[src/rtl/sram_controller_if.sv]
// CPU-side request/response and SRAM pin bundle for sram_controller.
// master = pipeline/SRAM-model side, slave = controller.
interface sram_controller_if;
    localparam int unsigned WORD_W  = 32;
    localparam int unsigned SRAM_AW = 18;
    localparam int unsigned SRAM_DW = 16;

    logic               wr_en;
    logic               rd_en;
    logic [WORD_W-1:0]  address;
    logic [WORD_W-1:0]  wdata;
    logic [WORD_W-1:0]  rdata;
    logic               ready;
    logic [SRAM_AW-1:0] sram_addr;
    logic [SRAM_DW-1:0] sram_dq_out;
    logic               sram_dq_oe;
    logic [SRAM_DW-1:0] sram_dq_in;
    logic               sram_we_n;

    modport master (
        output wr_en, rd_en, address, wdata, sram_dq_in,
        input  rdata, ready, sram_addr, sram_dq_out, sram_dq_oe, sram_we_n
    );

    modport slave (
        input  wr_en, rd_en, address, wdata, sram_dq_in,
        output rdata, ready, sram_addr, sram_dq_out, sram_dq_oe, sram_we_n
    );
endinterface

[src/rtl/sram_controller.sv]
// Splits each 32-bit MEM-stage access into two 16-bit SRAM phases (low then high
// halfword), freezing the pipeline via ready until the access completes.
module sram_controller #(
    parameter int unsigned ACCESS_CYCLES = 2,
    parameter logic [31:0] BASE_ADDR     = 32'd1024
) (
    input  logic                clk,
    input  logic                rst,
    sram_controller_if.slave    bus
);
    localparam int unsigned PHASE_W = 4;
    localparam int unsigned INDEX_W = 17;
    localparam logic [PHASE_W-1:0] LAST_PHASE = PHASE_W'(ACCESS_CYCLES - 1);

    typedef enum logic [1:0] {
        IDLE = 2'd0,
        LOW  = 2'd1,
        HIGH = 2'd2,
        DONE = 2'd3
    } state_t;

    state_t               state;
    state_t               state_next;
    logic [PHASE_W-1:0]   phase;
    logic                 op_write;
    logic                 req;
    logic                 last_phase;
    logic [INDEX_W-1:0]   word_index;

    assign req        = bus.wr_en | bus.rd_en;
    assign last_phase = (phase == LAST_PHASE);
    // Live address is used on purpose; out-of-range addresses wrap silently.
    assign word_index = INDEX_W'((bus.address - BASE_ADDR) >> 2);

    // State register
    always_ff @(posedge clk) begin
        if (!rst) begin
            state <= IDLE;
        end else begin
            state <= state_next;
        end
    end

    // Next state and SRAM/handshake outputs
    always_comb begin
        state_next      = state;
        bus.ready       = 1'b0;
        bus.sram_addr   = '0;
        bus.sram_dq_out = '0;
        bus.sram_dq_oe  = 1'b0;
        bus.sram_we_n   = 1'b1;

        case (state)
            IDLE: begin
                bus.ready = ~req;
                if (req) begin
                    state_next = LOW;
                end
            end
            LOW: begin
                bus.sram_addr = {word_index, 1'b0};
                if (op_write) begin
                    bus.sram_dq_oe  = 1'b1;
                    bus.sram_we_n   = 1'b0;
                    bus.sram_dq_out = bus.wdata[15:0];
                end
                if (last_phase) begin
                    state_next = HIGH;
                end
            end
            HIGH: begin
                bus.sram_addr = {word_index, 1'b1};
                if (op_write) begin
                    bus.sram_dq_oe  = 1'b1;
                    bus.sram_we_n   = 1'b0;
                    bus.sram_dq_out = bus.wdata[31:16];
                end
                if (last_phase) begin
                    state_next = DONE;
                end
            end
            DONE: begin
                bus.ready  = 1'b1;
                state_next = IDLE;
            end
            default: begin
                state_next = IDLE;
            end
        endcase
    end

    // Phase counter, operation latch and read-data capture
    always_ff @(posedge clk) begin
        if (!rst) begin
            phase     <= '0;
            op_write  <= 1'b0;
            bus.rdata <= '0;
        end else begin
            if (state_next != state) begin
                phase <= '0;
            end else if (state == LOW || state == HIGH) begin
                phase <= phase + 1'b1;
            end

            if (state == IDLE && req) begin
                op_write <= bus.wr_en;
            end

            // Sample each halfword on the final cycle of its phase
            if (!op_write && last_phase) begin
                if (state == LOW) begin
                    bus.rdata[15:0] <= bus.sram_dq_in;
                end
                if (state == HIGH) begin
                    bus.rdata[31:16] <= bus.sram_dq_in;
                end
            end
        end
    end
endmodule
[src/flat_wrapper.sv]
// flat-port wrapper written by rule: the top's interface ports become plain ports
module sram_controller_flat 
#(
    parameter int unsigned ACCESS_CYCLES = 2,
    parameter logic [31:0] BASE_ADDR     = 32'd1024
)
  (clk, rst, bus_wr_en, bus_rd_en, bus_address, bus_wdata, bus_sram_dq_in, bus_rdata, bus_ready, bus_sram_addr, bus_sram_dq_out, bus_sram_dq_oe, bus_sram_we_n);
  sram_controller_if bus_i ();
  input  logic clk;
  input  logic rst;
  input wire logic [$bits(bus_i.wr_en)-1:0] bus_wr_en;
  input wire logic [$bits(bus_i.rd_en)-1:0] bus_rd_en;
  input wire logic [$bits(bus_i.address)-1:0] bus_address;
  input wire logic [$bits(bus_i.wdata)-1:0] bus_wdata;
  input wire logic [$bits(bus_i.sram_dq_in)-1:0] bus_sram_dq_in;
  output wire logic [$bits(bus_i.rdata)-1:0] bus_rdata;
  output wire logic [$bits(bus_i.ready)-1:0] bus_ready;
  output wire logic [$bits(bus_i.sram_addr)-1:0] bus_sram_addr;
  output wire logic [$bits(bus_i.sram_dq_out)-1:0] bus_sram_dq_out;
  output wire logic [$bits(bus_i.sram_dq_oe)-1:0] bus_sram_dq_oe;
  output wire logic [$bits(bus_i.sram_we_n)-1:0] bus_sram_we_n;
  assign bus_i.wr_en = bus_wr_en;
  assign bus_i.rd_en = bus_rd_en;
  assign bus_i.address = bus_address;
  assign bus_i.wdata = bus_wdata;
  assign bus_i.sram_dq_in = bus_sram_dq_in;
  assign bus_rdata = bus_i.rdata;
  assign bus_ready = bus_i.ready;
  assign bus_sram_addr = bus_i.sram_addr;
  assign bus_sram_dq_out = bus_i.sram_dq_out;
  assign bus_sram_dq_oe = bus_i.sram_dq_oe;
  assign bus_sram_we_n = bus_i.sram_we_n;
  sram_controller #(.ACCESS_CYCLES(ACCESS_CYCLES), .BASE_ADDR(BASE_ADDR)) u_core (.clk(clk), .rst(rst), .bus(bus_i));
endmodule
[config.mk]
export PLATFORM = ihp-sg13g2
export DESIGN_NAME = sram_controller_flat
export DESIGN_NICKNAME = d
export VERILOG_FILES = /design/src/rtl/sram_controller_if.sv /design/src/rtl/sram_controller.sv /design/src/flat_wrapper.sv
export SDC_FILE = /design/constraint.sdc
export NUM_CORES = 1
export LEC_CHECK = 0
export BUFFER_PORTS_ARGS = -buffer_cell sg13g2_buf_2
export CORE_MARGIN = 24
export CORE_UTILIZATION = 45
export CTS_CLUSTER_SIZE = 7
export DETAILED_ROUTE_END_ITERATION = 8
export PLACE_DENSITY = 0.83
export SYNTH_ARGS = -nofsm -noshare
export SYNTH_HDL_FRONTEND = slang
export SYNTH_SLANG_ARGS = --single-unit
[constraint.sdc]
create_clock -name clk -period 1.7 [get_ports clk]
set_input_delay 0.085 -clock clk [delete_from_list [all_inputs] [get_ports clk]]
set_output_delay 0.085 -clock clk [all_outputs]
set_load 0.05 [all_outputs]
==> results of run 1 <==
==> logic make-up (layout without fill, tap and decap cells) <==
group,count (synthesis),after routing
AND/OR/NAND/NOR,111,111
flip-flops,39,39
AO/OA/AOI/OAI,36,36
multiplexers,34,34
buffers and inverters,25,177
XOR/XNOR,4,4
other,1,39
==> metrics by stage <==
stage	worst slack, ns	utilization [%]	cell area, um2	std cells
after global routing	0.0816	64.2	5880	440
after global placement	0.473	62.7	5740	430
after CTS	0.181	64.2	5880	440
after floorplan	0.359	-	4530	288
final	0.188	64.2	5880	440
after detailed placement	0.416	62.7	5740	430
==> tightest hold or removal path, cell delays in order <==
cell and delay (ns):
buf_2 0.07, nand2_1 0.04, a21oi_1 0.05
==> where the power goes <==
part | total, mW | internal, mW | switching, mW
registers | 1.28 | 1.27 | 0.00992
clock network | 0.399 | 0.196 | 0.204
logic | 0.435 | 0.162 | 0.273
total | 2.11 | 1.62 | 0.486
==> routing by layer <==
metal / vias up / global-route usage (%) / wire (um)
Metal1: 1227 / - / -
Metal2: 969 / 22.1 / 7550
Metal3: 54 / 8.68 / 3660
Metal4: 0 / 0.301 / 378
Metal5: - / 0 / 0
==> cells in the final DEF (no fill, tap or decap) <==
| cell | instances |
|---|---|
| dfrbpq_1 | 39 |
| nor4_2 | 2 |
| a22oi_1 | 16 |
| inv_1 | 7 |
| xnor2_1 | 2 |
| or2_1 | 3 |
| buf_4 | 9 |
| nand2_1 | 4 |
| nor2b_1 | 18 |
| tiehi | 39 |
| or3_1 | 7 |
| a21oi_1 | 5 |
| and2_1 | 59 |
| nor2_1 | 9 |
| nor3_1 | 2 |
| nand3b_1 | 1 |
| buf_1 | 24 |
| xor2_1 | 2 |
| nand2b_1 | 3 |
| o21ai_1 | 11 |
| nand2b_2 | 1 |
| nand3_1 | 1 |
| or4_1 | 1 |
| a221oi_1 | 4 |
| mux2_1 | 34 |
| buf_2 | 137 |
==> worst min-delay path by stage <==
| stage | endpoint | slack [ns] | cells after the start |
|---|---|---|---|
| CTS | u_core.op_write | 0.04 | 3 |
| global route | u_core.op_write | 0.04 | 3 |
| global placement | u_core.op_write | 0.28 | 3 |
| floorplan | u_core.op_write | 0.19 | 2 |
| finish | u_core.op_write | 0.05 | 3 |
| detailed placement | u_core.op_write | 0.28 | 3 |
==> area by class of cell <==
class	count	share of cell area, %
multi-input combinational	185	35.7
sequential	39	32.5
timing repair buffer	161	24.1
tie	39	4.81
clock buffer	9	2.22
inverter	6	0.555
clock inverter	1	0.0926
==> state kept, by name, indices dropped and copies added, names as in the netlist <==
name,count
u_core.bus.rdata,32
u_core.op_write,1
u_core.phase,4
u_core.state,2
==> flow_summary.ini, run 1 <==
[status]
status = complete, no violations

[synthesis]
synth_most_common_cell = and2_1
yosys-top-cells-area = dfrbpq_1 (45%), mux2_1 (14%), and2_1 (13%)
ys_types = 26
synth-seq-area-share_pct = 44.9
synth_xor_area_share_pct = 1.36
synthSimpleGateAreaFrac_pct = 24.6
synth_comb_area_leader = simple AND/OR/NAND/NOR gates
muxShareOfSynthArea_pct = 14.5
synthesis.area_um2 = 4260
syn_area_per_cell_um2 = 17.0
yosysTopAreaCell = dfrbpq_1
yosys_warnings = 1
synth_top_area_share_pct = 44.9
synth_cells = 250
synth_compound_area_share_pct = 8.85
synth_seq_cells = 39
ys.flop_type = dfrbpq_1
netlist_top_cells_count = and2_1 (59), dfrbpq_1 (39), mux2_1 (34), nor2b_1 (18), a22oi_1 (16)

[clocking]
cts_repair_resize_count = 0
cts_setup_buffers = 0
cts_buffers = 9
clk_transition_reported_paths_ns = 0.04
clockBufferDepth = 2
htree_levels = 3
worst_skew_pair.late_latency_ns = 0.23
cts_sinks = 39
hold_buffers = 0
ctsRootBufferMaster = buf_4
cts_tree = built

[pwr]
ir_drop_v = 0.00341
power.leakage_nw = 242
p_total_mw = 2.11
p_per_area_nw_per_um2 = 359

[timing]
setup_viol = 0
tightest_slew_ns = 0.332
drv_fanout = 0
fin_crit_ns = 1.51
maxSlewHeadroom_pct = 86.8
drv_slew = 0
fmax_mhz = 662
finalHoldViolations = 0
finClkSkew_ns = 0.00579
whs_ns = 0.0498
rsz0062_at_grt = no
final.setup.tns_ns = 0
fin_crit_sh_pct = 88.9

[setup_path]
worstPathArrival_ns = 1.43
end_kind = output port
reg2reg_slack_ns = 0.43
path_class = flop to output port
worstPathCellList = buf_1 > xor2_1 > buf_1 > and2_1 > buf_2
regToRegEndpoint = u_core.bus.rdata[29]
cp.buffers_inverters = 3
startpoint = u_core.state[1]
critPathTopFamily = buffers and inverters
cp.depth = 5
reg2reg_depth = 5
cpMostUsedCell = buf_1
max_stage_delay_ns = 0.33
crit_path_end = bus_sram_addr[8]
crit_slowest_cell = xor2_1
timing.rr.start = u_core.state[0]
cp_max_fo = 8
cp.required_ns = 1.62
cp-start-kind = flop

[global_route]
grt_pass1_vias = 2335
grt_use_total_pct = 7.35
grt_pass1_wl_mm = 16.9
grt-ovfl-total = 0
antenna_found_initial = 0
grt_start_max_net_pins = 9

[floorplan]
die_area_um2 = 21100
rows = 25
dieHeight_um = 145
coreArea_um2 = 9160
io_pins = 153
die_x_um = 145
num_tap_cells = 0
start_util_pct = 46.5

[min_path]
min_path_type = primary input to flop
hold_start = bus_wr_en

[layout]
syn_to_final_growth_pct = 38.2
nets = 525
drive_above_1_share_pct = 33.9
multiInputGateArea_um2 = 2100
seqCellArea_um2 = 1910
fillers = 471
antennaDiodeCount = 0

[routing]
wl_per_cell_um = 26.3
drtPass1Iterations = 4
drt.antenna.violating_nets = 0
routed-via-count = 2250
drc = 0
wirelength_mm = 11.6
drtIter0Drc = 134
via_per_inst = 5.11

[run]
drv_cap = 0

[placement]
io_buffers = 137
gp_congestion = 0.547
dp_hpwl_mm = 10.0
(Power assumes the default switching activity.)
==> inputs of run 2 (changes only) <==
==> constraint.sdc (replaced) <==
create_clock -name clk -period 1.7 [get_ports clk]
set_input_delay 0.17 -clock clk [delete_from_list [all_inputs] [get_ports clk]]
set_output_delay 0.17 -clock clk [all_outputs]
set_load 0.05 [all_outputs]
==> flow_summary.ini, run 2 (synthesis gave the netlist of run 1 again) <==
[status]
status = complete, no violations

[floorplan]
num_tap_cells = 0
dieHeight_um = 145
die_area_um2 = 21100
rows = 25
io_pins = 153
die_x_um = 145
start_util_pct = 46.5
coreArea_um2 = 9160

[layout]
nets = 526
final_common_cell = buf_2
fin_util_pct = 64.3
drive_above_1_share_pct = 33.8
regMostFlops = u_core.bus.rdata
antennaDiodeCount = 0
instances_no_fill = 441
largest_register_ffs = 32
syn_to_final_growth_pct = 38.3
final_cell_mix = buf_2 (137), and2_1 (59), dfrbpq_1 (39), tiehi (39), mux2_1 (34)
final_area_um2 = 5890
largestRegisters = u_core.bus.rdata: 32 flops, u_core.phase: 4 flops, u_core.state: 2 flops

[timing]
finClkSkew_ns = 0.00413
drv_slew = 0
tightest_slew_ns = 0.363
final.setup.tns_ns = 0
finalHoldViolations = 0
fmax_mhz = 640
setup_viol = 0
fin_crit_sh_pct = 91.9
drv_fanout = 0
rsz0062_at_grt = no
fin_crit_ns = 1.56
maxSlewHeadroom_pct = 85.5

[clocking]
cts_setup_buffers = 0
cts_repair_resize_count = 0
clockBufferDepth = 2
cts_sinks = 39
cts_buffers = 9
ctsRootBufferMaster = buf_4
hold_buffers = 0
worst_skew_pair.late_latency_ns = 0.22
clk_transition_reported_paths_ns = 0.04
htree_levels = 3
cts_tree = built

[setup_path]
cp.required_ns = 1.53
max_stage_delay_ns = 0.30
path_class = flop to output port
crit_slowest_cell = xnor2_1
cpMostUsedCell = buf_1
worstPathArrival_ns = 1.39
end_kind = output port
cp_max_fo = 8
worstPathCellList = buf_1 > xnor2_1 > buf_1 > nor2_1 > mux2_1 > buf_2
cp-start-kind = flop

[global_route]
grt_pass1_wl_mm = 16.9
grt_pass1_vias = 2267
antenna_found_initial = 0
grt_use_total_pct = 7.38
grt-ovfl-total = 0
grt_start_max_net_pins = 9

[pwr]
p_total_mw = 2.11
ir_drop_v = 0.00337
p_per_area_nw_per_um2 = 358
power.leakage_nw = 237

[routing]
via_per_inst = 5.18
drtIter0Drc = 135
drc = 0
wirelength_mm = 11.8
routed-via-count = 2284
drtPass1Iterations = 4
metal2_length_mm = 7.81
drt.antenna.violating_nets = 0
wl_metal3_mm = 3.75
wl_per_cell_um = 26.8
dr_wl_metal4_um = 265

[placement]
dpl.cell_count = 431
dp_hpwl_mm = 10.2
post_dp_cell_area_um2 = 5750
io_buffers = 137
gp_congestion = 0.533

[min_path]
min_path_type = primary input to flop

[run]
drv_cap = 0
-- run 2: cell count changes in the layout (fill, tap and decap cells not counted) --
cell / change
buf_1: +1
-- run 2: final timing paths --
check / from / end / slack, ns / cells past startpoint
max reg2reg: u_core.phase[0] / u_core.bus.rdata[26] / 0.30 / 4
max: u_core.state[0] / bus_sram_addr[15] / 0.14 / 6
min reg2reg: u_core.phase[3] / u_core.phase[3] / 0.34 / 2
min: bus_wr_en / u_core.op_write / 0.15 / 3
-- run 2: worst max-delay path: cells and delay by family, from the launching register on --
kind	cells	cell delay [ns]
multiplexers	1	0.11
buffers and inverters	3	0.51
flip-flops	1	0.19
XOR/XNOR	1	0.30
AND/OR/NAND/NOR	1	0.06
-- run 2: through the flow --
stage | worst slack [ns] | hold slack, ns
after floorplan | 0.274 | 0.277
after global placement | 0.375 | 0.312
after CTS | 0.131 | 0.135
after detailed placement | 0.313 | 0.324
after global routing | 0.0511 | 0.144
final | 0.138 | 0.149
-- run 2: final cells by class --
class,count,area (um2)
Multi-Input combinational cell,185,2100
Tie cell,39,283
Inverter,6,32.7
Clock inverter,1,5.44
Clock buffer,9,131
Fill cell,491,3270
Sequential cell,39,1910
Timing Repair Buffer,162,1420
-- run 2: where the power goes --
part / total, mW / switching (mW) / internal (mW)
Sequential: 1.28 / 0.0103 / 1.27
Combinational: 0.437 / 0.274 / 0.163
Clock: 0.396 / 0.200 / 0.196
Total: 2.11 / 0.484 / 1.62
-- run 2: routing by layer --
metal	vias up	share of wire [%]	GRT usage [%]
Metal2	1006	66	22.6
Metal3	47	32	8.50
Metal1	1231	-	-
Metal4	0	2.2	0.172
Metal5	-	0	0
==> inputs of run 3 (changes only) <==
- BUFFER_PORTS_ARGS: -buffer_cell sg13g2_buf_2 -> -buffer_cell sg13g2_buf_4
==> flow_summary.ini, run 3 (synthesis gave the netlist of run 1 again) <==
[status]
status = complete, no violations

[floorplan]
rows = 25
die_x_um = 145
coreArea_um2 = 9160
dieHeight_um = 145
start_util_pct = 46.5
die_area_um2 = 21100
io_pins = 153
num_tap_cells = 0

[routing]
wl_metal3_mm = 3.81
wirelength_mm = 11.9
wl_per_cell_um = 27.2
drtIter0Drc = 125
via_per_inst = 5.17
drtPass1Iterations = 4
routed.top_layer = Metal4
drc = 0
metal2_length_mm = 7.81
routed-via-count = 2271
dr_wl_metal4_um = 319
drt.antenna.violating_nets = 0

[layout]
final_common_cell = buf_4
fin_util_pct = 72.3
largest_register_ffs = 32
syn_to_final_growth_pct = 55.5
final_cell_mix = buf_4 (146), and2_1 (59), dfrbpq_1 (39), tiehi (39), mux2_1 (34)
largestRegisters = u_core.bus.rdata: 32 flops, u_core.phase: 4 flops, u_core.state: 2 flops
drive_above_1_share_pct = 34.2
regMostFlops = u_core.bus.rdata
antennaDiodeCount = 0
multiInputGateArea_um2 = 2100
seqCellArea_um2 = 1910
fillers = 428
nets = 524

[placement]
gp_congestion = 0.534
io_buffers = 137
dp_hpwl_mm = 10.4

[timing]
finClkSkew_ns = 0.00495
maxSlewHeadroom_pct = 87.6
fin_crit_sh_pct = 89.5
drv_fanout = 0
setup_viol = 0
tightest_slew_ns = 0.311
fmax_mhz = 657
finalHoldViolations = 0
rsz0062_at_grt = no
drv_slew = 0
fin_crit_ns = 1.52
final.setup.tns_ns = 0

[global_route]
grt-ovfl-total = 0
grt_pass1_wl_mm = 17.7
grt_pass1_vias = 2349
antenna_found_initial = 0
grt_use_total_pct = 7.73
grt_start_max_net_pins = 9

[clocking]
ctsRootBufferMaster = buf_4
worst_skew_pair.late_latency_ns = 0.22
cts_sinks = 39
clk_transition_reported_paths_ns = 0.04
htree_levels = 3
hold_buffers = 0
cts_buffers = 9
cts_setup_buffers = 0
cts_repair_resize_count = 0
clockBufferDepth = 2
cts_tree = built

[pwr]
p_per_area_nw_per_um2 = 329
ir_drop_v = 0.00568
power.leakage_nw = 217

[setup_path]
cp-start-kind = flop
worstPathArrival_ns = 1.35
end_kind = output port
cp_max_fo = 8
reg2reg_slack_ns = 0.46
path_class = flop to output port
cp.required_ns = 1.53

[min_path]
min_path_type = primary input to flop

[run]
drv_cap = 0
## run 3: changes by cell type in the layout (fill, tap and decap cells not counted), sizes merged
cell	before	now
buf	171	169
## run 3: final timing paths
path | start | to | cells after the start
worst min-delay path | bus_wr_en | u_core.op_write | 3
worst max register to register | u_core.phase[0] | u_core.bus.rdata[20] | 5
worst max-delay path | u_core.state[1] | bus_sram_addr[6] | 5
worst min register to register | u_core.phase[3] | u_core.phase[3] | 2
## run 3: report_power, final
group | total, mW | internal, mW | switching [mW]
Clock | 0.396 | 0.196 | 0.200
Combinational | 0.505 | 0.227 | 0.278
Sequential | 1.28 | 1.27 | 0.0100
## run 3: area by class of cell
cell class	instances	area share (%)
clock inverters	1	0.0822
repair buffers	160	32.6
clock buffers	9	1.97
tie cells	39	4.28
multi-input cells	185	31.7
inverters	6	0.493
flip-flops and latches	39	28.9
## run 3: per-layer routing
metal,up-vias,global-route usage (%)
Metal2,1015,23.6
Metal4,0,0.150
Metal3,32,8.99
Metal5,-,0
Metal1,1224,-
## run 3: per-stage QoR
stage / instances / power, mW / cell area [um2] / setup WS (ns) / hold WS (ns)
floorplan: 288 / 1.58 / 4530 / 0.274 / 0.277
global placement: 429 / 1.78 / 6480 / 0.455 / 0.309
detailed placement: 429 / 1.79 / 6480 / 0.412 / 0.314
finish: 439 / 2.18 / 6620 / 0.178 / 0.131
CTS: 439 / 2.19 / 6620 / 0.160 / 0.123
global route: 439 / 2.25 / 6620 / 0.00111 / 0.117
## run 3: worst max-delay path, stage by stage (launching register included)
cell and delay (ns):
dfrbpq_1 0.22, buf_1 0.16, xor2_1 0.29, buf_1 0.21
and2_1 0.13, buf_4 0.13
